--- config.mk ---
export PLATFORM = ihp-sg13g2
export DESIGN_NAME = vga_label_engine_flat
export DESIGN_NICKNAME = d
export VERILOG_FILES = /design/src/rtl/vga_label_engine_if.sv /design/src/rtl/vga_label_engine.sv /design/src/flat_wrapper.sv
export SDC_FILE = /design/constraint.sdc
export NUM_CORES = 1
export LEC_CHECK = 0
export BUFFER_PORTS_ARGS = -buffer_cell sg13g2_buf_2
export CAP_MARGIN = 30
export CELL_PAD_IN_SITES_DETAIL_PLACEMENT = 0
export CELL_PAD_IN_SITES_GLOBAL_PLACEMENT = 1
export CORE_AREA = 18 18 258 261
export CTS_CLUSTER_DIAMETER = 120
export DETAILED_ROUTE_END_ITERATION = 6
export DIE_AREA = 0 0 276 279
export HOLD_SLACK_MARGIN = 0.05
export PLACE_DENSITY_LB_ADDON = 0.1
export SYNTH_ARGS = -nofsm -noshare
export SYNTH_HDL_FRONTEND = slang
export SYNTH_SLANG_ARGS = --single-unit
--- constraint.sdc ---
create_clock -name px_clk -period 4.65 [get_ports px_clk]
set_clock_uncertainty 0.05 [all_clocks]
set_input_delay 0 -clock px_clk [delete_from_list [all_inputs] [get_ports px_clk]]
set_output_delay 0 -clock px_clk [all_outputs]
set_load 0.005 [all_outputs]
--- src/rtl/vga_label_engine_if.sv ---
// vga_label_engine_if: label-table configuration bus for vga_label_engine
// Signals:
//   cfg_we                  write strobe; one entry is updated per strobe
//   cfg_idx                 target entry (IDX_W bits); out-of-range indices are dropped by the engine
//   cfg_line / cfg_col      label origin in cells
//   cfg_width               label length in characters (0 = empty)
//   cfg_offset              base address of the label text in the character RAM
//   cfg_color / cfg_zoom    foreground colour and zoom exponent
//   cfg_en / cfg_blink      channel enable and blink request
// Modports: master drives the bus, slave (the engine) samples it.
interface vga_label_engine_if #(
    parameter int NLABELS = 4,
    parameter int ADDR_W  = 8,
    parameter int ZOOM_W  = 2
);
    localparam int IDX_W = NLABELS > 1 ? $clog2(NLABELS) : 1;
    logic              cfg_we;
    logic [IDX_W-1:0]  cfg_idx;
    logic [6:0]        cfg_line;
    logic [6:0]        cfg_col;
    logic [7:0]        cfg_width;
    logic [ADDR_W-1:0] cfg_offset;
    logic [2:0]        cfg_color;
    logic [ZOOM_W-1:0] cfg_zoom;
    logic              cfg_en;
    logic              cfg_blink;
    modport master (output cfg_we, cfg_idx, cfg_line, cfg_col, cfg_width, cfg_offset,
                    cfg_color, cfg_zoom, cfg_en, cfg_blink);
    modport slave  (input  cfg_we, cfg_idx, cfg_line, cfg_col, cfg_width, cfg_offset,
                    cfg_color, cfg_zoom, cfg_en, cfg_blink);
endinterface

--- src/rtl/vga_label_engine.sv ---
// vga_label_engine: four-stage text-label overlay on a VGA pixel stream
// Optional feature: define VGA_LABEL_BLINK_EN for per-label blinking driven by frame_cnt[5].
// Ports:
//   px_clk, reset              pixel clock, synchronous active-high reset
//   hsync_in, vsync_in, av_in  sync and active-video from the timing generator
//   x_in, y_in                 current pixel position
//   cfg                        label-table write bus (vga_label_engine_if.slave)
//   ram_addr, ram_data         character RAM; data is sampled on the edge after the address
//   font_char/row/col,font_bit glyph lookup; the bit is sampled on the edge after the lookup
//   rgb, hsync, vsync          pixel colour and sync, four cycles behind the inputs
//   frame_cnt                  completed frames, wraps 255 -> 0
module vga_label_engine #(
    parameter int         NLABELS = 4,
    parameter int         ADDR_W  = 8,
    parameter int         ZOOM_W  = 2,
    parameter logic [2:0] DEF_BG  = 3'b000
) (
    input  logic              px_clk,
    input  logic              reset,
    input  logic              hsync_in,
    input  logic              vsync_in,
    input  logic              av_in,
    input  logic [9:0]        x_in,
    input  logic [9:0]        y_in,
    vga_label_engine_if.slave cfg,
    output logic [ADDR_W-1:0] ram_addr,
    input  logic [7:0]        ram_data,
    output logic [7:0]        font_char,
    output logic [2:0]        font_row,
    output logic [2:0]        font_col,
    input  logic              font_bit,
    output logic [2:0]        rgb,
    output logic              hsync,
    output logic              vsync,
    output logic [7:0]        frame_cnt
);
    localparam int IDX_W = NLABELS > 1 ? $clog2(NLABELS) : 1;

    logic [6:0]        t_line  [NLABELS];
    logic [6:0]        t_col   [NLABELS];
    logic [7:0]        t_width [NLABELS];
    logic [ADDR_W-1:0] t_off   [NLABELS];
    logic [2:0]        t_color [NLABELS];
    logic [ZOOM_W-1:0] t_zoom  [NLABELS];
    logic [NLABELS-1:0] t_en;

    logic [8:0]        cx [NLABELS];
    logic              hit, wr, blank;
    logic [IDX_W-1:0]  sel;
    logic [ADDR_W-1:0] addr, s0_addr;
    logic [2:0]        row, col, s0_row, s0_col, s1_row, s1_col;
    logic [2:0]        s0_color, s1_color, s2_color;
    logic              s0_hit, s1_hit, s2_hit, s0_eof;
    logic [2:0]        hs_p, vs_p;

    assign wr = cfg.cfg_we && 32'(cfg.cfg_idx) < NLABELS;

    // Descending scan so the lowest-index hit is the one left in sel.
    always_comb begin
        hit = 1'b0;
        sel = '0;
        for (int k = NLABELS - 1; k >= 0; k--) begin
            cx[k] = 9'(x_in >> (32'(t_zoom[k]) + 3));
            if (av_in && t_en[k] && (y_in >> (32'(t_zoom[k]) + 3)) == {3'b000, t_line[k]}
                && {2'b00, t_col[k]} <= cx[k] && cx[k] < {2'b00, t_col[k]} + {1'b0, t_width[k]}) begin
                hit = 1'b1;
                sel = IDX_W'(k);
            end
        end
    end

    assign addr = t_off[sel] + ADDR_W'(cx[sel] - {2'b00, t_col[sel]});
    assign row  = 3'(y_in >> t_zoom[sel]);
    assign col  = 3'(x_in >> t_zoom[sel]);

    always_ff @(posedge px_clk) begin
        if (reset) begin
            t_en <= '0;
            for (int k = 0; k < NLABELS; k++) begin
                t_line[k]  <= '0;
                t_col[k]   <= '0;
                t_width[k] <= '0;
                t_off[k]   <= '0;
                t_color[k] <= '0;
                t_zoom[k]  <= '0;
            end
        end else if (wr) begin
            t_en[cfg.cfg_idx]    <= cfg.cfg_en;
            t_line[cfg.cfg_idx]  <= cfg.cfg_line;
            t_col[cfg.cfg_idx]   <= cfg.cfg_col;
            t_width[cfg.cfg_idx] <= cfg.cfg_width;
            t_off[cfg.cfg_idx]   <= cfg.cfg_offset;
            t_color[cfg.cfg_idx] <= cfg.cfg_color;
            t_zoom[cfg.cfg_idx]  <= cfg.cfg_zoom;
        end
    end

    // Everything a pixel needs is captured in S0, so later table writes cannot touch it.
    always_ff @(posedge px_clk) begin
        if (reset) begin
            {s0_hit, s1_hit, s2_hit, s0_eof} <= '0;
            {s0_addr, ram_addr, font_char} <= '0;
            {s0_row, s0_col, s1_row, s1_col, font_row, font_col} <= '0;
            {s0_color, s1_color, s2_color} <= '0;
            hs_p      <= '1;
            vs_p      <= '1;
            hsync     <= 1'b1;
            vsync     <= 1'b1;
            rgb       <= DEF_BG;
            frame_cnt <= '0;
        end else begin
            s0_hit    <= hit;
            s0_eof    <= x_in == 10'd639 && y_in == 10'd479;
            s0_addr   <= addr;
            s0_row    <= row;
            s0_col    <= col;
            s0_color  <= t_color[sel];
            hs_p      <= {hs_p[1:0], hsync_in};
            vs_p      <= {vs_p[1:0], vsync_in};
            s1_hit    <= s0_hit;
            ram_addr  <= s0_addr;
            s1_row    <= s0_row;
            s1_col    <= s0_col;
            s1_color  <= s0_color;
            s2_hit    <= s1_hit;
            font_char <= ram_data;
            font_row  <= s1_row;
            font_col  <= s1_col;
            s2_color  <= s1_color;
            rgb       <= s2_hit && font_bit && !blank ? s2_color : DEF_BG;
            hsync     <= hs_p[2];
            vsync     <= vs_p[2];
            frame_cnt <= frame_cnt + 8'(s0_eof);
        end
    end

`ifdef VGA_LABEL_BLINK_EN
    logic [NLABELS-1:0] t_blink;
    logic               s0_blink, s1_blink, s2_blink;

    always_ff @(posedge px_clk) begin
        if (reset) begin
            t_blink <= '0;
            {s0_blink, s1_blink, s2_blink} <= '0;
        end else begin
            if (wr)
                t_blink[cfg.cfg_idx] <= cfg.cfg_blink;
            s0_blink <= hit && t_blink[sel];
            s1_blink <= s0_blink;
            s2_blink <= s1_blink;
        end
    end

    assign blank = s2_blink && frame_cnt[5];
`else
    assign blank = 1'b0;
`endif
endmodule

--- src/flat_wrapper.sv ---
// flat-port wrapper written by rule: the top's interface ports become plain ports
module vga_label_engine_flat 
#(
    parameter int         NLABELS = 4,
    parameter int         ADDR_W  = 8,
    parameter int         ZOOM_W  = 2,
    parameter logic [2:0] DEF_BG  = 3'b000
)
  (px_clk, reset, hsync_in, vsync_in, av_in, x_in, y_in, ram_addr, ram_data, font_char, font_row, font_col, font_bit, rgb, hsync, vsync, frame_cnt, cfg_cfg_we, cfg_cfg_idx, cfg_cfg_line, cfg_cfg_col, cfg_cfg_width, cfg_cfg_offset, cfg_cfg_color, cfg_cfg_zoom, cfg_cfg_en, cfg_cfg_blink);
  vga_label_engine_if #(.NLABELS(NLABELS), .ADDR_W(ADDR_W), .ZOOM_W(ZOOM_W)) cfg_i ();
  input  logic px_clk;
  input  logic reset;
  input  logic hsync_in;
  input  logic vsync_in;
  input  logic av_in;
  input  logic [9:0] x_in;
  input  logic [9:0] y_in;
  output logic [ADDR_W-1:0] ram_addr;
  input  logic [7:0] ram_data;
  output logic [7:0] font_char;
  output logic [2:0] font_row;
  output logic [2:0] font_col;
  input  logic font_bit;
  output logic [2:0] rgb;
  output logic hsync;
  output logic vsync;
  output logic [7:0] frame_cnt;
  input wire logic [$bits(cfg_i.cfg_we)-1:0] cfg_cfg_we;
  input wire logic [$bits(cfg_i.cfg_idx)-1:0] cfg_cfg_idx;
  input wire logic [$bits(cfg_i.cfg_line)-1:0] cfg_cfg_line;
  input wire logic [$bits(cfg_i.cfg_col)-1:0] cfg_cfg_col;
  input wire logic [$bits(cfg_i.cfg_width)-1:0] cfg_cfg_width;
  input wire logic [$bits(cfg_i.cfg_offset)-1:0] cfg_cfg_offset;
  input wire logic [$bits(cfg_i.cfg_color)-1:0] cfg_cfg_color;
  input wire logic [$bits(cfg_i.cfg_zoom)-1:0] cfg_cfg_zoom;
  input wire logic [$bits(cfg_i.cfg_en)-1:0] cfg_cfg_en;
  input wire logic [$bits(cfg_i.cfg_blink)-1:0] cfg_cfg_blink;
  assign cfg_i.cfg_we = cfg_cfg_we;
  assign cfg_i.cfg_idx = cfg_cfg_idx;
  assign cfg_i.cfg_line = cfg_cfg_line;
  assign cfg_i.cfg_col = cfg_cfg_col;
  assign cfg_i.cfg_width = cfg_cfg_width;
  assign cfg_i.cfg_offset = cfg_cfg_offset;
  assign cfg_i.cfg_color = cfg_cfg_color;
  assign cfg_i.cfg_zoom = cfg_cfg_zoom;
  assign cfg_i.cfg_en = cfg_cfg_en;
  assign cfg_i.cfg_blink = cfg_cfg_blink;
  vga_label_engine #(.NLABELS(NLABELS), .ADDR_W(ADDR_W), .ZOOM_W(ZOOM_W), .DEF_BG(DEF_BG)) u_core (.px_clk(px_clk), .reset(reset), .hsync_in(hsync_in), .vsync_in(vsync_in), .av_in(av_in), .x_in(x_in), .y_in(y_in), .cfg(cfg_i), .ram_addr(ram_addr), .ram_data(ram_data), .font_char(font_char), .font_row(font_row), .font_col(font_col), .font_bit(font_bit), .rgb(rgb), .hsync(hsync), .vsync(vsync), .frame_cnt(frame_cnt));
endmodule
--- ihp-sg13g2_excerpts/config.mk ---
# From ihp-sg13g2/config.mk (excerpt)
# The design's config.mk overrides what is set with ?=.
export DONT_USE_CELLS += \
sg13g2_lgcp_1 \
sg13g2_sighold \
sg13g2_slgcp_1 \
sg13g2_dfrbp_2
export IO_PLACER_V ?= Metal2
export IO_PLACER_H ?= Metal3
export CORE_MARGIN ?= 17.5
export PLACE_DENSITY ?= 0.65
export MIN_ROUTING_LAYER    ?= Metal2
export MAX_ROUTING_LAYER    ?= Metal5
--- ihp-sg13g2_excerpts/tech.lef ---
# From ihp-sg13g2/lef/sg13g2_tech.lef (excerpt)
LAYER Metal1
  TYPE ROUTING ;
  DIRECTION HORIZONTAL ;
  PITCH 0.42 ;
  WIDTH 0.16 ;
END Metal1
LAYER Metal2
  TYPE ROUTING ;
  DIRECTION VERTICAL ;
  PITCH 0.48 ;
  WIDTH 0.20 ;
END Metal2
LAYER Metal3
  TYPE ROUTING ;
  DIRECTION HORIZONTAL ;
  PITCH 0.42 ;
  WIDTH 0.20 ;
END Metal3
LAYER Metal4
  TYPE ROUTING ;
  DIRECTION VERTICAL ;
  PITCH 0.48 ;
  WIDTH 0.20 ;
END Metal4
LAYER Metal5
  TYPE ROUTING ;
  DIRECTION HORIZONTAL ;
  PITCH 0.42 ;
  WIDTH 0.20 ;
END Metal5
# From ihp-sg13g2/lef/sg13g2_stdcell.lef (excerpt)
SITE CoreSite
  CLASS CORE ;
  SIZE 0.48 BY 3.78 ;
END CoreSite
--- ihp-sg13g2_excerpts/setRC.tcl ---
# From ihp-sg13g2/setRC.tcl (excerpt)
# kohm/um and pF/um, for estimates until the routed wires are extracted.
set_layer_rc -layer Metal2 -resistance 2.53519E-03 -capacitance 1.69121E-04
set_layer_rc -layer Metal3 -resistance 1.54329E-03 -capacitance 1.82832E-04
set_layer_rc -layer Metal4 -resistance 6.31424E-04 -capacitance 1.66454E-04
set_layer_rc -layer Metal5 -resistance 6.84051E-04 -capacitance 8.57431E-05
set_wire_rc -signal -resistance 2.07259E-03 -capacitance 1.73072E-04
set_wire_rc -clock -resistance 2.48603E-03 -capacitance 1.44812E-04
--- ihp-sg13g2_excerpts/cells.lib ---
/* An excerpt, not the whole library; the values are those that the flow read. Cells: for some kinds
   of gate, the type with the most total area after synthesis of run 1. It also covers part of the
   worst setup path after layout of run 1. Delay tables are given for some arcs of that path. Where
   several tables fit an arc's edges, the slowest sets its delay; tables that set no delay on this
   path are left out. Everything else is left out. */
/* ihp-sg13g2/lib/sg13g2_stdcell_typ_1p20V_25C.lib */
library (sg13g2_stdcell_typ_1p20V_25C) {
  delay_model : table_lookup;
  capacitive_load_unit (1,pf);
  leakage_power_unit : "1pW";
  time_unit : "1ns";
  voltage_unit : "1V";
  input_threshold_pct_fall : 50;
  input_threshold_pct_rise : 50;
  nom_temperature : 25;
  nom_voltage : 1.2;
  output_threshold_pct_fall : 50;
  output_threshold_pct_rise : 50;
  slew_lower_threshold_pct_fall : 20;
  slew_lower_threshold_pct_rise : 20;
  slew_upper_threshold_pct_fall : 80;
  slew_upper_threshold_pct_rise : 80;
  operating_conditions (sg13g2_stdcell_typ_1p20V_25C) {
    process : 1;
    temperature : 25;
    voltage : 1.2;
  }
  lu_table_template (TIMING_DELAY_7x7ds1) {
    variable_1 : input_net_transition;
    variable_2 : total_output_net_capacitance;
  }
  cell (sg13g2_a21oi_1) {
    area : 9.072;
    cell_leakage_power : 114.477;
    pin (Y) {
      direction : "output";
      function : "!((A1*A2)+B1)";
    }
    pin (A1) {
      direction : "input";
      capacitance : 0.00301392;
      rise_capacitance : 0.00298592;
      fall_capacitance : 0.00304192;
    }
    pin (A2) {
      direction : "input";
      capacitance : 0.00304949;
      rise_capacitance : 0.00309582;
      fall_capacitance : 0.00300316;
    }
    pin (B1) {
      direction : "input";
      capacitance : 0.00287829;
      rise_capacitance : 0.0029488;
      fall_capacitance : 0.00280779;
    }
  }
  cell (sg13g2_a221oi_1) {
    area : 14.5152;
    pin (Y) {
      direction : "output";
      function : "!((A1*A2)+(B1*B2)+C1)";
      timing () {
        related_pin : "C1";
        timing_sense : negative_unate;
        timing_type : combinational;
        when : "(!A1 * !A2 * B1 * !B2)";
        cell_fall (TIMING_DELAY_7x7ds1) {
          index_1 ("0.0186, 0.0966, 0.174, 0.3294, 0.6408, 1.263, 2.5074");
          index_2 ("0.001, 0.0234, 0.039, 0.0648, 0.108, 0.18, 0.3");
          values ( \
            "0.0251661, 0.0766591, 0.111326, 0.168722, 0.264718, 0.424709, 0.691215", \
            "0.0502462, 0.123242, 0.160686, 0.219104, 0.315089, 0.474931, 0.74202", \
            "0.0637931, 0.158347, 0.202122, 0.265656, 0.364101, 0.52419, 0.790467", \
            "0.0815354, 0.211204, 0.267073, 0.344023, 0.454387, 0.620766, 0.887927", \
            "0.104704, 0.288325, 0.364567, 0.465874, 0.603414, 0.796157, 1.0811", \
            "0.132301, 0.394867, 0.504128, 0.643297, 0.830224, 1.07615, 1.41609", \
            "0.161733, 0.529665, 0.689672, 0.893531, 1.15271, 1.49212, 1.93593" \
          );
        }
      }
    }
    pin (A1) {
      direction : "input";
      capacitance : 0.00296655;
      rise_capacitance : 0.00294125;
      fall_capacitance : 0.00299185;
    }
    pin (A2) {
      direction : "input";
      capacitance : 0.00300247;
      rise_capacitance : 0.00305076;
      fall_capacitance : 0.00295419;
    }
    pin (B1) {
      direction : "input";
      capacitance : 0.00292453;
      rise_capacitance : 0.00291621;
      fall_capacitance : 0.00293285;
    }
    pin (B2) {
      direction : "input";
      capacitance : 0.00302059;
      rise_capacitance : 0.00308525;
      fall_capacitance : 0.00295594;
    }
    pin (C1) {
      direction : "input";
      capacitance : 0.0028559;
      rise_capacitance : 0.00293337;
      fall_capacitance : 0.00277843;
    }
  }
  cell (sg13g2_dfrbpq_1) {
    area : 48.9888;
    cell_leakage_power : 510.516;
    pin (Q) {
      direction : "output";
      function : "IQ";
    }
    pin (CLK) {
      direction : "input";
      capacitance : 0.00276968;
      rise_capacitance : 0.00296935;
      fall_capacitance : 0.00253673;
    }
    pin (D) {
      direction : "input";
      capacitance : 0.00141962;
      rise_capacitance : 0.00140953;
      fall_capacitance : 0.00142972;
    }
    pin (RESET_B) {
      direction : "input";
      capacitance : 0.00508666;
      rise_capacitance : 0.00509659;
      fall_capacitance : 0.00507838;
    }
    ff (IQ,IQN) {
      clear : "RESET_B'";
      clocked_on : "CLK";
      next_state : "D";
    }
  }
  cell (sg13g2_mux2_2) {
    area : 19.9584;
    pin (X) {
      direction : "output";
      function : "(!S*A0)+(S*A1)";
      timing () {
        related_pin : "S";
        timing_sense : negative_unate;
        timing_type : combinational;
        when : "(A0 * !A1)";
        cell_fall (TIMING_DELAY_7x7ds1) {
          index_1 ("0.0186, 0.0966, 0.174, 0.3294, 0.6408, 1.263, 2.5074");
          index_2 ("0.001, 0.0468, 0.078, 0.1296, 0.216, 0.36, 0.6");
          values ( \
            "0.15996, 0.238554, 0.27659, 0.335951, 0.43254, 0.592519, 0.858846", \
            "0.193317, 0.272163, 0.310003, 0.369416, 0.466192, 0.626262, 0.892759", \
            "0.214624, 0.293276, 0.331283, 0.390525, 0.48729, 0.647503, 0.913652", \
            "0.245266, 0.323874, 0.36169, 0.42102, 0.517797, 0.677954, 0.944068", \
            "0.28999, 0.36845, 0.406695, 0.465923, 0.56268, 0.722743, 0.98889", \
            "0.352524, 0.431608, 0.469421, 0.528779, 0.62552, 0.785975, 1.05203", \
            "0.437078, 0.517357, 0.555379, 0.61486, 0.71183, 0.872073, 1.13843" \
          );
        }
      }
    }
    pin (A0) {
      direction : "input";
      capacitance : 0.00277208;
      rise_capacitance : 0.00281155;
      fall_capacitance : 0.0027326;
    }
    pin (A1) {
      direction : "input";
      capacitance : 0.00287527;
      rise_capacitance : 0.00291488;
      fall_capacitance : 0.00283566;
    }
    pin (S) {
      direction : "input";
      capacitance : 0.00504218;
      rise_capacitance : 0.0050886;
      fall_capacitance : 0.00499575;
    }
  }
  cell (sg13g2_mux4_1) {
    area : 38.1024;
    cell_leakage_power : 464.975;
    pin (X) {
      direction : "output";
      function : "(A0*(!S0*!S1))+(A1*(S0*!S1))+(A2*(!S0*S1))+(A3*(S0*S1))";
    }
    pin (A0) {
      direction : "input";
      capacitance : 0.0027824;
      rise_capacitance : 0.00282588;
      fall_capacitance : 0.00273892;
    }
    pin (A1) {
      direction : "input";
      capacitance : 0.00275974;
      rise_capacitance : 0.00280055;
      fall_capacitance : 0.00271894;
    }
    pin (A2) {
      direction : "input";
      capacitance : 0.00278105;
      rise_capacitance : 0.0028228;
      fall_capacitance : 0.0027393;
    }
    pin (A3) {
      direction : "input";
      capacitance : 0.00284281;
      rise_capacitance : 0.00288339;
      fall_capacitance : 0.00280222;
    }
    pin (S0) {
      direction : "input";
      capacitance : 0.00824878;
      rise_capacitance : 0.00983066;
      fall_capacitance : 0.0066669;
    }
    pin (S1) {
      direction : "input";
      capacitance : 0.00501805;
      rise_capacitance : 0.0050733;
      fall_capacitance : 0.0049628;
    }
  }
  cell (sg13g2_nand2_1) {
    area : 7.2576;
    cell_leakage_power : 81.2456;
    pin (Y) {
      direction : "output";
      function : "!(A*B)";
    }
    pin (A) {
      direction : "input";
      capacitance : 0.00288593;
      rise_capacitance : 0.00292764;
      fall_capacitance : 0.00284422;
    }
    pin (B) {
      direction : "input";
      capacitance : 0.00297812;
      rise_capacitance : 0.00309603;
      fall_capacitance : 0.0028602;
    }
  }
}
# Yosys cells after proc, flatten, opt, wreduce, memory -nomap -nowiden
# Memory sizes are Yosys's and may differ from the RTL's. A register that Yosys moved wholly into a read port is not among the register bits.
# Cells that the tools add are included.
dict set report totals {
  latchBits 0
  mem_bits_rw 140
  out_inout_bits 35
  romBits 0
  wordCells 131
  mem_count 6
  ff_bits 75
  in_bits 74
}
dict set report classes {
  n_reduce_logical 26
  shift 10
  n_lt_le_gt_ge 11
  div 0
  muxes 37
  bitwise 2
  n_addsub 11
  eq_ne 6
  mul 0
}
# memory words width read_ports rd_clocked_by_memory_dff write_ports line
set mem_list {}
lappend mem_list {u_core.t_off 4 8 1 0 4 vga_label_engine.sv:42} ;# logic [ADDR_W-1:0] t_off [NLABELS];
lappend mem_list {u_core.t_width 4 8 4 0 4 vga_label_engine.sv:41} ;# logic [7:0] t_width [NLABELS];
lappend mem_list {u_core.t_col 4 7 5 0 4 vga_label_engine.sv:40} ;# logic [6:0] t_col [NLABELS];
lappend mem_list {u_core.t_line 4 7 4 0 4 vga_label_engine.sv:39} ;# logic [6:0] t_line [NLABELS];
lappend mem_list {u_core.t_color 4 3 1 1 4 vga_label_engine.sv:43} ;# logic [2:0] t_color [NLABELS];
lappend mem_list {u_core.t_zoom 4 2 5 0 4 vga_label_engine.sv:44} ;# logic [ZOOM_W-1:0] t_zoom [NLABELS];
# operator n
set ops {}
lappend ops {{right shift 10 x 32 -> 10 bit} 4}
lappend ops {{right shift 10 x 32 -> 9 bit} 4}
lappend ops {{equality test 10 x 7 -> 1 bit} 4}
lappend ops {{adder 7 x 8 -> 9 bit} 4}
lappend ops {{<= comparator 7 x 9 -> 1 bit} 4}
lappend ops {{< comparator 9 bit} 4}
lappend ops {{two-way mux 8 bit} 4}
lappend ops {{two-way mux 2 bit} 11}
lappend ops {{right shift 10 x 2 -> 3 bit} 2}
lappend ops {{logical AND 1 bit} 19}
lappend ops {{binary-select mux 9 bit (select 2 bit)} 1}
lappend ops {{two-way mux 1 bit} 16}
lappend ops {{OR reduction 8 bit} 2}
lappend ops {{two-way mux 7 bit} 2}
lappend ops {{OR reduction 7 bit} 2}
lappend ops {{adder 2 x 2 -> 3 bit (second input constant)} 4}
lappend ops {{equality test 10 bit (second input constant)} 1}
lappend ops {{equality test 10 x 9 -> 1 bit (second input constant)} 1}
lappend ops {{adder 8 x 1 -> 8 bit} 1}
lappend ops {{adder 8 bit} 1}
lappend ops {{subtractor 8 x 7 -> 8 bit} 1}
lappend ops {{bitwise mux 4 bit} 1}
lappend ops {{OR reduction 2 bit} 2}
lappend ops {{>= comparator 3 bit (second input constant)} 1}
lappend ops {{other kinds (7)} 7}

# Longest topological paths before layout
# Gate-level depths: netlist of run 1.
# An unclocked memory read counts as a cell.
dict set report logic_depth {
  word_depth 17
  mapped_depth 29
  depth_no_buf 20
}

# Worst setup path before layout of run 1
# No wires, ideal clock.
dict set report synth_timing {
  kind {register to register}
  startpoint {memory u_core.t_col[0][1]}
  endpoint {register u_core.s0_addr[7]}
  path_buffers 6
  stages_incl_launch_ff 27
  synth_period_minus_slack_ps 3409
  t_arrival_ps 3239
  setup_slack_ps 1241
  t_required_ps 4480
  setup_ps 120
  cell_sequence {dfrbpq_1 > buf_16 > a22oi_1 > o21ai_1 > nand3_1 > buf_4 > and4_1 > nor4_2 > a221oi_1 > a221oi_1 > nor4_2 > buf_8 > a21o_1 > buf_8 > a22oi_1 > buf_8 > nand2_2 > a221oi_1 > buf_4 > mux2_2 > a221oi_1 > or4_2 > nand4_1 > nor3_1 > or4_1 > mux2_1 > nand4_1}
}
# element line
set synth_lines {}
lappend synth_lines {{start: declaration} vga_label_engine.sv:40}
lappend synth_lines {{end signal: assignment} vga_label_engine.sv:114} ;# s0_addr <= addr;
lappend synth_lines {{end: declaration} vga_label_engine.sv:50} ;# logic [ADDR_W-1:0] addr, s0_addr;

# Cells and area after synthesis of run 1, for the excerpt's cell types
# lib_cell n total_area_um2
set synth_cells_by_type {}
lappend synth_cells_by_type {dfrbpq_1 218 10679.6}
lappend synth_cells_by_type {a21oi_1 218 1977.7}
lappend synth_cells_by_type {nand2_1 224 1625.7}
lappend synth_cells_by_type {mux4_1 36 1371.7}
lappend synth_cells_by_type {a221oi_1 31 450.0}
lappend synth_cells_by_type {mux2_2 1 20.0}
lappend synth_cells_by_type {{other types (35)} 1121 11667.5}
lappend synth_cells_by_type {total 1849 27792.0}

# Cell delays on the worst setup path of the routed design of run 1
# Loads are pin plus wire capacitance. Wire resistance can move a delay away from a plain table lookup.
dict set report layout_launch {
  kind {register to register}
  launch_clock_arrival_ns 0.3140
}
# lib_cell arc edges wire_delay_in_ns input_transition_ns fanout load_cap_pF arc_delay_ns
set layout_path_arcs {}
lappend layout_path_arcs {dfrbpq_1 {CLK -> Q} {rise -> rise} 0.0000 0.0281 5 0.0237 0.2270}
lappend layout_path_arcs {buf_2 {A -> X} {rise -> rise} 0.0002 0.1023 8 0.0491 0.1695}
lappend layout_path_arcs {buf_1 {A -> X} {rise -> rise} 0.0005 0.1071 4 0.0153 0.1281}
lappend layout_path_arcs {buf_1 {A -> X} {rise -> rise} 0.0001 0.0715 7 0.0412 0.1877}
lappend layout_path_arcs {mux4_1 {S1 -> X} {rise -> rise} 0.0006 0.1728 3 0.0167 0.1802}
lappend layout_path_arcs {o21ai_1 {A1 -> Y} {rise -> fall} 0.0002 0.0908 1 0.0036 0.0830}
lappend layout_path_arcs {a21o_1 {B1 -> X} {fall -> fall} 0.0000 0.0542 1 0.0044 0.1147}
lappend layout_path_arcs {a22oi_1 {B1 -> Y} {fall -> rise} 0.0000 0.0312 1 0.0104 0.1176}
lappend layout_path_arcs {a221oi_1 {C1 -> Y} {rise -> fall} 0.0002 0.1222 1 0.0070 0.0761}
lappend layout_path_arcs {nor4_1 {B -> Y} {fall -> rise} 0.0001 0.1044 2 0.0144 0.2986}
lappend layout_path_arcs {nor3_2 {C -> Y} {rise -> fall} 0.0002 0.2902 4 0.0391 0.1720}
lappend layout_path_arcs {a21oi_2 {B1 -> Y} {fall -> rise} 0.0014 0.1346 5 0.0342 0.1859}
lappend layout_path_arcs {a21o_1 {A1 -> X} {rise -> rise} 0.0007 0.1748 7 0.0309 0.2352}
lappend layout_path_arcs {a22oi_1 {A2 -> Y} {rise -> fall} 0.0004 0.1345 5 0.0218 0.1887}
lappend layout_path_arcs {and2_1 {A -> X} {fall -> fall} 0.0002 0.1539 1 0.0036 0.1122}
lappend layout_path_arcs {a221oi_1 {B2 -> Y} {fall -> rise} 0.0000 0.0266 3 0.0191 0.2715}
lappend layout_path_arcs {mux2_2 {S -> X} {rise -> fall} 0.0002 0.2936 4 0.0153 0.2627}
lappend layout_path_arcs {a221oi_1 {A1 -> Y} {fall -> rise} 0.0002 0.0535 3 0.0134 0.2310}
lappend layout_path_arcs {or4_2 {B -> X} {rise -> rise} 0.0001 0.2342 2 0.0084 0.1834}
lappend layout_path_arcs {nand3_1 {C -> Y} {rise -> fall} 0.0001 0.0408 5 0.0256 0.2141}
lappend layout_path_arcs {a22oi_1 {A1 -> Y} {fall -> rise} 0.0004 0.2268 2 0.0086 0.1590}
lappend layout_path_arcs {and2_2 {A -> X} {rise -> rise} 0.0001 0.1235 2 0.0075 0.1387}
lappend layout_path_arcs {nand2_1 {B -> Y} {rise -> fall} 0.0000 0.0372 1 0.0073 0.0678}
lappend layout_path_arcs {mux2_1 {S -> X} {fall -> rise} 0.0001 0.0580 1 0.0020 0.1356}
dict set report layout_capture {
  t_arrival_ns 4.4602
  t_required_ns 4.7910
  setup_slack_ns 0.3308
}

==> results.md, run 1 <==
- Status: complete, no violations
- Post-synth top area cell: dfrbpq_1
- Worst Max-Slew Pin Slew: 0.465 ns
- PortBufs: 107
- Synth-to-layout area growth: 13.3%
- Syn Area/Cell: 15.0 um^2
- TNS Setup: 0 ns
- Max-fanout violation count: 0
- Tap cell count: 0
- Synth Register Bits: 218
- First-pass GRT wire length: 96,700 um
- Syn Inst Count: 1,849
- Synth top area cells: dfrbpq_1 38%, a21oi_1 7.1%, nand2_1 5.8%
- Root Driver: buf_8
- RePlAce Congestion: 0.530
- Pin count of the biggest net entering global routing: 9
- CTS buffer count: 33
- WP data required: roughly 4.8 ns
- Mux cell area share after synthesis: 8.34%
- Pre-CTS WS: 0.442 ns
- TritonCTS clock tree: built
- Clock sink count: 218
- Leakage: 1790 nW
- Routed WL: about 64,000 um
- Max-cap violations: 0
- Worst-Skew Late Latency: 0.32 ns
- Final Hold Violating Endpoints: 0
- # diodes: 0
- Startpoint types: flop
- Share of cells above drive strength 1: roughly 7.5%
- Post-route minimum period: 4.32 ns
- RSZ-0062 raised after global routing: no
- Slew Viols, Final: 0
- DIE AREA: 0.0770 mm^2
- Final setup viols: 0
- Max Fclk: 0.232 GHz
- Yosys top cell area share: 38.4%
- Slew HR: 81.5%
- DP Wirelength: 52,000 um
- Final period utilization: 92.9%
- Largest family of logic cells by synthesized area: simple AND/OR/NAND/NOR gates
- Yosys warning count: 1
- Mapped Area: 0.0278 mm^2
- PwrDens: 145 mW/mm^2
- Setup crit end kind: flop
- Distinct cell type count of the synthesized netlist: a little over 40
- Maximum vdd drop: 4.71 mV
- Arr. time, crit path: 4.46 ns
- GRT overflow: 0
- I/O Pins: between 100 and 150
- Core region area: 0.0579 mm^2
- TritonRoute pass-1 iters: 5
- HP Class: in2reg
- Detailed-route wire length per cell: between 20 and 30 um
- H-tree Lvls: 2
- Global Route Usage Sum: 10.8%
- Die Wd: 276 um
- Compound-Gate Fraction of Synth Area: 13.2%
- Vias in the first global route: 13.4k
- Clock tree buffer depth: 3
- Initial Util: a little under half
- Most common cell after layout, fill and taps aside: nand2_1
- Layout net count: 2,271
- Simple-gate portion of the synthesized area: 24.8%
- Vert. Die Dim: 279 um
- Core Rows: 64
- Post-cts repair resize count: 0
- Initial antenna violation count: 0
- Worst setup margin: about 0.33 ns
- Drt initial violations: 726
- CP Class: reg2reg
- Vias per cell: 6.04
- Vias: 13.3k
- Xor/xnor share of the synthesized area: 5.17%
- Seq/Total Area, Yosys: 38.4%
- # DRC: 0
- Worst Path Max Fanout: 8
- Clock Pin Slew Worst Setup and Hold Paths: 0.03 ns
- DRT antenna net count: 0
- Commonest non-fill, non-tap cells in the layout: 224 x nand2_1, 218 x a21oi_1, 218 x dfrbpq_1, 218 x tiehi, 174 x nand3_1
## worst max-delay path: stages (launching register included)
cell and delay (ns):
dfrbpq_1 0.23, buf_2 0.17, buf_1 0.13, buf_1 0.19
mux4_1 0.18, o21ai_1 0.08, a21o_1 0.11, a22oi_1 0.12
a221oi_1 0.08, nor4_1 0.30, nor3_2 0.17, a21oi_2 0.19
a21o_1 0.24, a22oi_1 0.19, and2_1 0.11, a221oi_1 0.27
mux2_2 0.26, a221oi_1 0.23, or4_2 0.18, nand3_1 0.21
a22oi_1 0.16, and2_2 0.14, nand2_1 0.07, mux2_1 0.14
## where the power goes
part	switching [mW]	total, mW	internal (mW)
sequential	0.0229	2.62	2.60
combinational	0.250	0.435	0.185
clock	0.556	1.51	0.951
## logic make-up (layout without fill, tap and decap cells)
group,count (synthesis),in the layout
AND/OR/NAND/NOR,784,784
AO/OA/AOI/OAI,368,368
buffers and inverters,291,422
flip-flops,218,218
XOR/XNOR,99,99
multiplexers,88,88
other,1,218
## per-layer routing
layer   wire length [um]  vias up  share of wire, %  GRT usage [%]
Metal1                 -     7000                 -              -
Metal2             32800     6016                51           26.0
Metal3             30000      261                47           18.1
Metal4              1690        3               2.6          0.209
Metal5                25        -             0.039              0
## synthesized netlist by cell type (all sizes together)
cell type,n
buf,238
nand2,227
a21oi,222
dfrbpq,218
nand3,174
nor2,87
o21ai,67
nor2b,61
inv,53
xnor2,53
mux2,52
xor2,46
or2,44
and2,41
nor3,39
mux4,36
a221oi,31
nand2b,28
a22oi,25
a21o,23
nand4,23
or3,14
and3,13
nor4,10
and4,8
or4,8
nand3b,7
tiehi,1
## state kept, by name (all words and copies together) (netlist names), 12 cells and up
| name | cells |
|---|---|
| u_core.t_off | 32 |
| u_core.t_width | 32 |
| u_core.t_col | 28 |
| u_core.t_line | 28 |
| u_core.t_color | 12 |
## final timing paths
path,startpoint,end,slack [ns],depth (start not counted)
setup / recovery,u_core.t_zoom[2][1],u_core.s0_addr[6],0.33,23
hold / removal,y_in[3],u_core.s0_row[0],0.09,3
setup reg to reg,u_core.t_zoom[2][1],u_core.s0_addr[6],0.33,23
hold reg to reg,u_core.s0_col[1],u_core.s1_col[1],0.20,1
## metrics by stage
| step | instances | utilization, % | hold WS, ns | total power, mW | area, um^2 |
|---|---|---|---|---|---|
| 3_3_place_gp | 2095 | 50.0 | 0.103 | 3.03 | 29000 |
| 4_1_cts | 2197 | 54.3 | 0.0617 | 4.58 | 31500 |
| 6_report | 2197 | 54.3 | 0.0865 | 4.57 | 31500 |
| 2_1_floorplan | 2066 | - | 0.0401 | 2.93 | 29400 |
| 5_1_grt | 2197 | 54.3 | 0.0611 | 4.70 | 31500 |
| 3_5_place_dp | 2095 | 50.0 | 0.105 | 3.04 | 29000 |
## area by class of cell
| class | instances | area, um^2 |
|---|---|---|
| inverter | 53 | 294 |
| tie | 218 | 1580 |
| clock buffer | 33 | 1390 |
| fill | 3369 | 26500 |
| clock inverter | 2 | 18.1 |
| sequential | 218 | 10700 |
| timing repair buffer | 334 | 3230 |
| multi-input combinational | 1339 | 14300 |
## what timing repair did
| action | 4_1_cts | 5_1_grt |
|---|---|---|
| setup buffers | 0 | 0 |
| endpoints found under the setup margin | 0 | 0 |
| endpoints found under the hold margin | 176 | 0 |
| hold buffers | 67 | 0 |
Note: power is estimated with default switching activity, not from simulation.
==> run 2: changes to the inputs <==
--- a/config.mk
+++ b/config.mk
@@ -5,7 +5,7 @@
 export SDC_FILE = /design/constraint.sdc
 export NUM_CORES = 1
 export LEC_CHECK = 0
-export BUFFER_PORTS_ARGS = -buffer_cell sg13g2_buf_2
+export BUFFER_PORTS_ARGS = -buffer_cell sg13g2_buf_1
 export CAP_MARGIN = 30
 export CELL_PAD_IN_SITES_DETAIL_PLACEMENT = 0
 export CELL_PAD_IN_SITES_GLOBAL_PLACEMENT = 1
==> constraint.sdc (replaced) <==
create_clock -name px_clk -period 4.65 [get_ports px_clk]
set_clock_uncertainty 0.05 [all_clocks]
set_input_delay 1.395 -clock px_clk [delete_from_list [all_inputs] [get_ports px_clk]]
set_output_delay 1.395 -clock px_clk [all_outputs]
set_load 0.005 [all_outputs]
==> results.md, run 2 (synthesis gave the netlist of run 1 again) <==
- Layout net count: 2,434 (was 2,271)
- Core Rows: 64 (unchanged)
- Largest regs: u_core.t_off: 32 flops, u_core.t_width: 32 flops (unchanged)
- DIE AREA: 0.0770 mm^2 (unchanged)
- I/O Pins: 109 (unchanged)
- Hold WS: 0.205 ns (was 0.0865 ns)
- Buf+Inv Stages, Crit Path: 4 (was 3)
- Final setup viols: 0 (unchanged)
- Post-route insts no fill: 2,359 (was 2,197)
- RePlAce Congestion: 0.536 (was 0.530)
- Commonest non-fill, non-tap cells in the layout: 435 x buf_1, 224 x nand2_1, 218 x dfrbpq_1, 218 x tiehi, 211 x a21oi_1 (was 224 x nand2_1, 218 x a21oi_1, 218 x dfrbpq_1, 218 x tiehi, 174 x nand3_1)
- Vias: 14.0k (was 13.3k)
- Final period utilization: 97.8% (was 92.9%)
- Detailed-route wire length per cell: 28.1 um (was 29.4 um)
- Design Area, Final: 0.0325 mm^2 (was 0.0315 mm^2)
- Initial antenna violation count: 1 (was 0)
- TritonRoute pass-1 iters: 5 (unchanged)
- Clock tree buffer depth: 3 (unchanged)
- Maximum vdd drop: 4.20 mV (was 4.71 mV)
- Slew Viols, Final: 0 (unchanged)
- Number of fillers in the final layout: 3,335 (was 3,369)
- Max Fclk: 0.220 GHz (was 0.232 GHz)
- Leakage: 1730 nW (was 1790 nW)
- PortBufs: 107 (unchanged)
- Post-route minimum period: 4.55 ns (was 4.32 ns)
- Startpoint types: primary input (was flop)
- Final Hold Violating Endpoints: 0 (unchanged)
- Max-cap violations: 0 (unchanged)
- Status: complete, no violations (unchanged)
- CP max stage cell: mux4_1 (was nor4_1)
- # DRC: 0 (unchanged)
- Worst-Skew Late Latency: 0.32 ns (about the same)
- Drt initial violations: 833 (was 726)
- Tap cell count: 0 (unchanged)
- Worst path cell trace: buf_16 -> buf_8 -> mux4_1 -> nand3_1 -> nand4_1 -> nor3_1 -> a221oi_1 -> or3_1 -> nand3_1 -> nand3b_1 -> buf_8 -> or2_1 -> a221oi_1 -> a21o_1 -> a21oi_1 -> a221oi_1 -> buf_2 -> nor2_1 -> or4_2 -> nand3_1 -> a21oi_1 -> or4_1 -> mux2_1 -> nand4_1 (was buf_2 -> buf_1 -> buf_1 -> mux4_1 -> o21ai_1 -> a21o_1 -> a22oi_1 -> a221oi_1 -> nor4_1 -> nor3_2 -> a21oi_2 -> a21o_1 -> a22oi_1 -> and2_1 -> a221oi_1 -> mux2_2 -> a221oi_1 -> or4_2 -> nand3_1 -> a22oi_1 -> and2_2 -> nand2_1 -> mux2_1)
- Vert. Die Dim: 279 um (unchanged)
- Crit path max-delay family: simple AND/OR/NAND/NOR gates (was compound AO/OA/AOI/OAI gates)
- Initial Util: 48.0% (unchanged)
- Worst Path Max Fanout: 6 (was 8)
- Global Route Usage Sum: 11.2% (was 10.8%)
- HP Class: reg2reg (was in2reg)
- Area of the multi-input gates: 0.0144 mm^2 (was 0.0143 mm^2)
- CTS buffer count: 33 (unchanged)
- Root Driver: buf_8 (unchanged)
- DRT antenna net count: 0 (unchanged)
- WP data required: 4.77 ns (was 4.79 ns)
- Clock sink count: 218 (unchanged)
- Worst Max-Slew Pin Slew: 0.508 ns (was 0.465 ns)
- Synth-to-layout area growth: 16.8% (was 13.3%)
- Seq. cell area: 0.0107 mm^2 (unchanged)
- Placed insts: 2,299 (was 2,095)
- Arr. time, crit path: 4.67 ns (was 4.46 ns)
- Most common cell after layout, fill and taps aside: buf_1 (was nand2_1)
- Max-fanout violation count: 0 (unchanged)
- CP Class: in2reg (was reg2reg)
- Vias in the first global route: 14.2k (was 13.4k)
- Crit-path max cell delay: 0.29 ns (was 0.30 ns)
- First-pass GRT wire length: 99,800 um (was 96,700 um)
- H-tree Lvls: 2 (unchanged)
- Slew HR: 79.7% (was 81.5%)
- DP Area: 0.0304 mm^2 (was 0.0290 mm^2)
- Vias per cell: 5.94 (was 6.04)
- Final core utilization: 56.0% (was 54.3%)
- Clock Pin Slew Worst Setup and Hold Paths: 0.03 ns (about the same)
- TritonCTS clock tree: built (unchanged)
- Routed WL: 66,200 um (was 64,500 um)
- # diodes: 0 (unchanged)
- Share of cells above drive strength 1: 5.85% (was 7.51%)
- RSZ-0062 raised after global routing: yes (was no)
- Setup crit end kind: flop (unchanged)
- DP Wirelength: 54,300 um (was 52,000 um)
- PwrDens: 142 mW/mm^2 (was 145 mW/mm^2)
- Die Wd: 276 um (unchanged)
- Core region area: 0.0579 mm^2 (unchanged)
- Pin count of the biggest net entering global routing: 9 (unchanged)
- GRT overflow: 0 (unchanged)
run 2: repair_timing:
item	in CTS	in global routing
setup buffers	1	25
hold buffers	0	0
pin swaps	2	47
resized for setup	1	67
endpoints found under the setup margin	3	4
run 2: worst paths after layout:
path,start,slack [ns],cells past startpoint,endpoint
worst min-delay path,u_core.s2_color[2],0.20,1,u_core.rgb[2]
worst max-delay path,x_in[6],0.10,24,u_core.s0_addr[7]
worst min register to register,u_core.s2_color[2],0.20,1,u_core.rgb[2]
worst max register to register,u_core.t_zoom[2][0],0.65,23,u_core.s0_addr[7]
run 2: cell type report:
type	instances	area share, %
timing repair buffer	497	12.5
inverter	53	0.917
clock buffer	34	4.42
tie	218	4.87
sequential	218	32.9
multi-input combinational	1339	44.4
run 2: per-layer routing:
layer / up-vias / track usage [%] / wire length, um / part of all wire (%)
Metal5: - / 0 / 7 / 0.011
Metal4: 4 / 0.130 / 1990 / 3.0
Metal3: 308 / 19.0 / 31200 / 47
Metal2: 6381 / 26.2 / 33100 / 50
Metal1: 7329 / - / - / -
run 2: through the flow:
step	setup WS, ns	total power [mW]	setup TNS (ns)
finish	0.100	4.61	0
global route	-0.0981	4.75	-0.256
CTS	0.00635	4.60	0
detailed placement	-0.405	3.07	-1.33
global placement	-0.336	3.06	-1.12
floorplan	0.0836	2.93	0
run 2: power by group:
part | switching (mW) | internal, mW
logic | 0.260 | 0.193
clock network | 0.553 | 0.979
registers | 0.0236 | 2.60
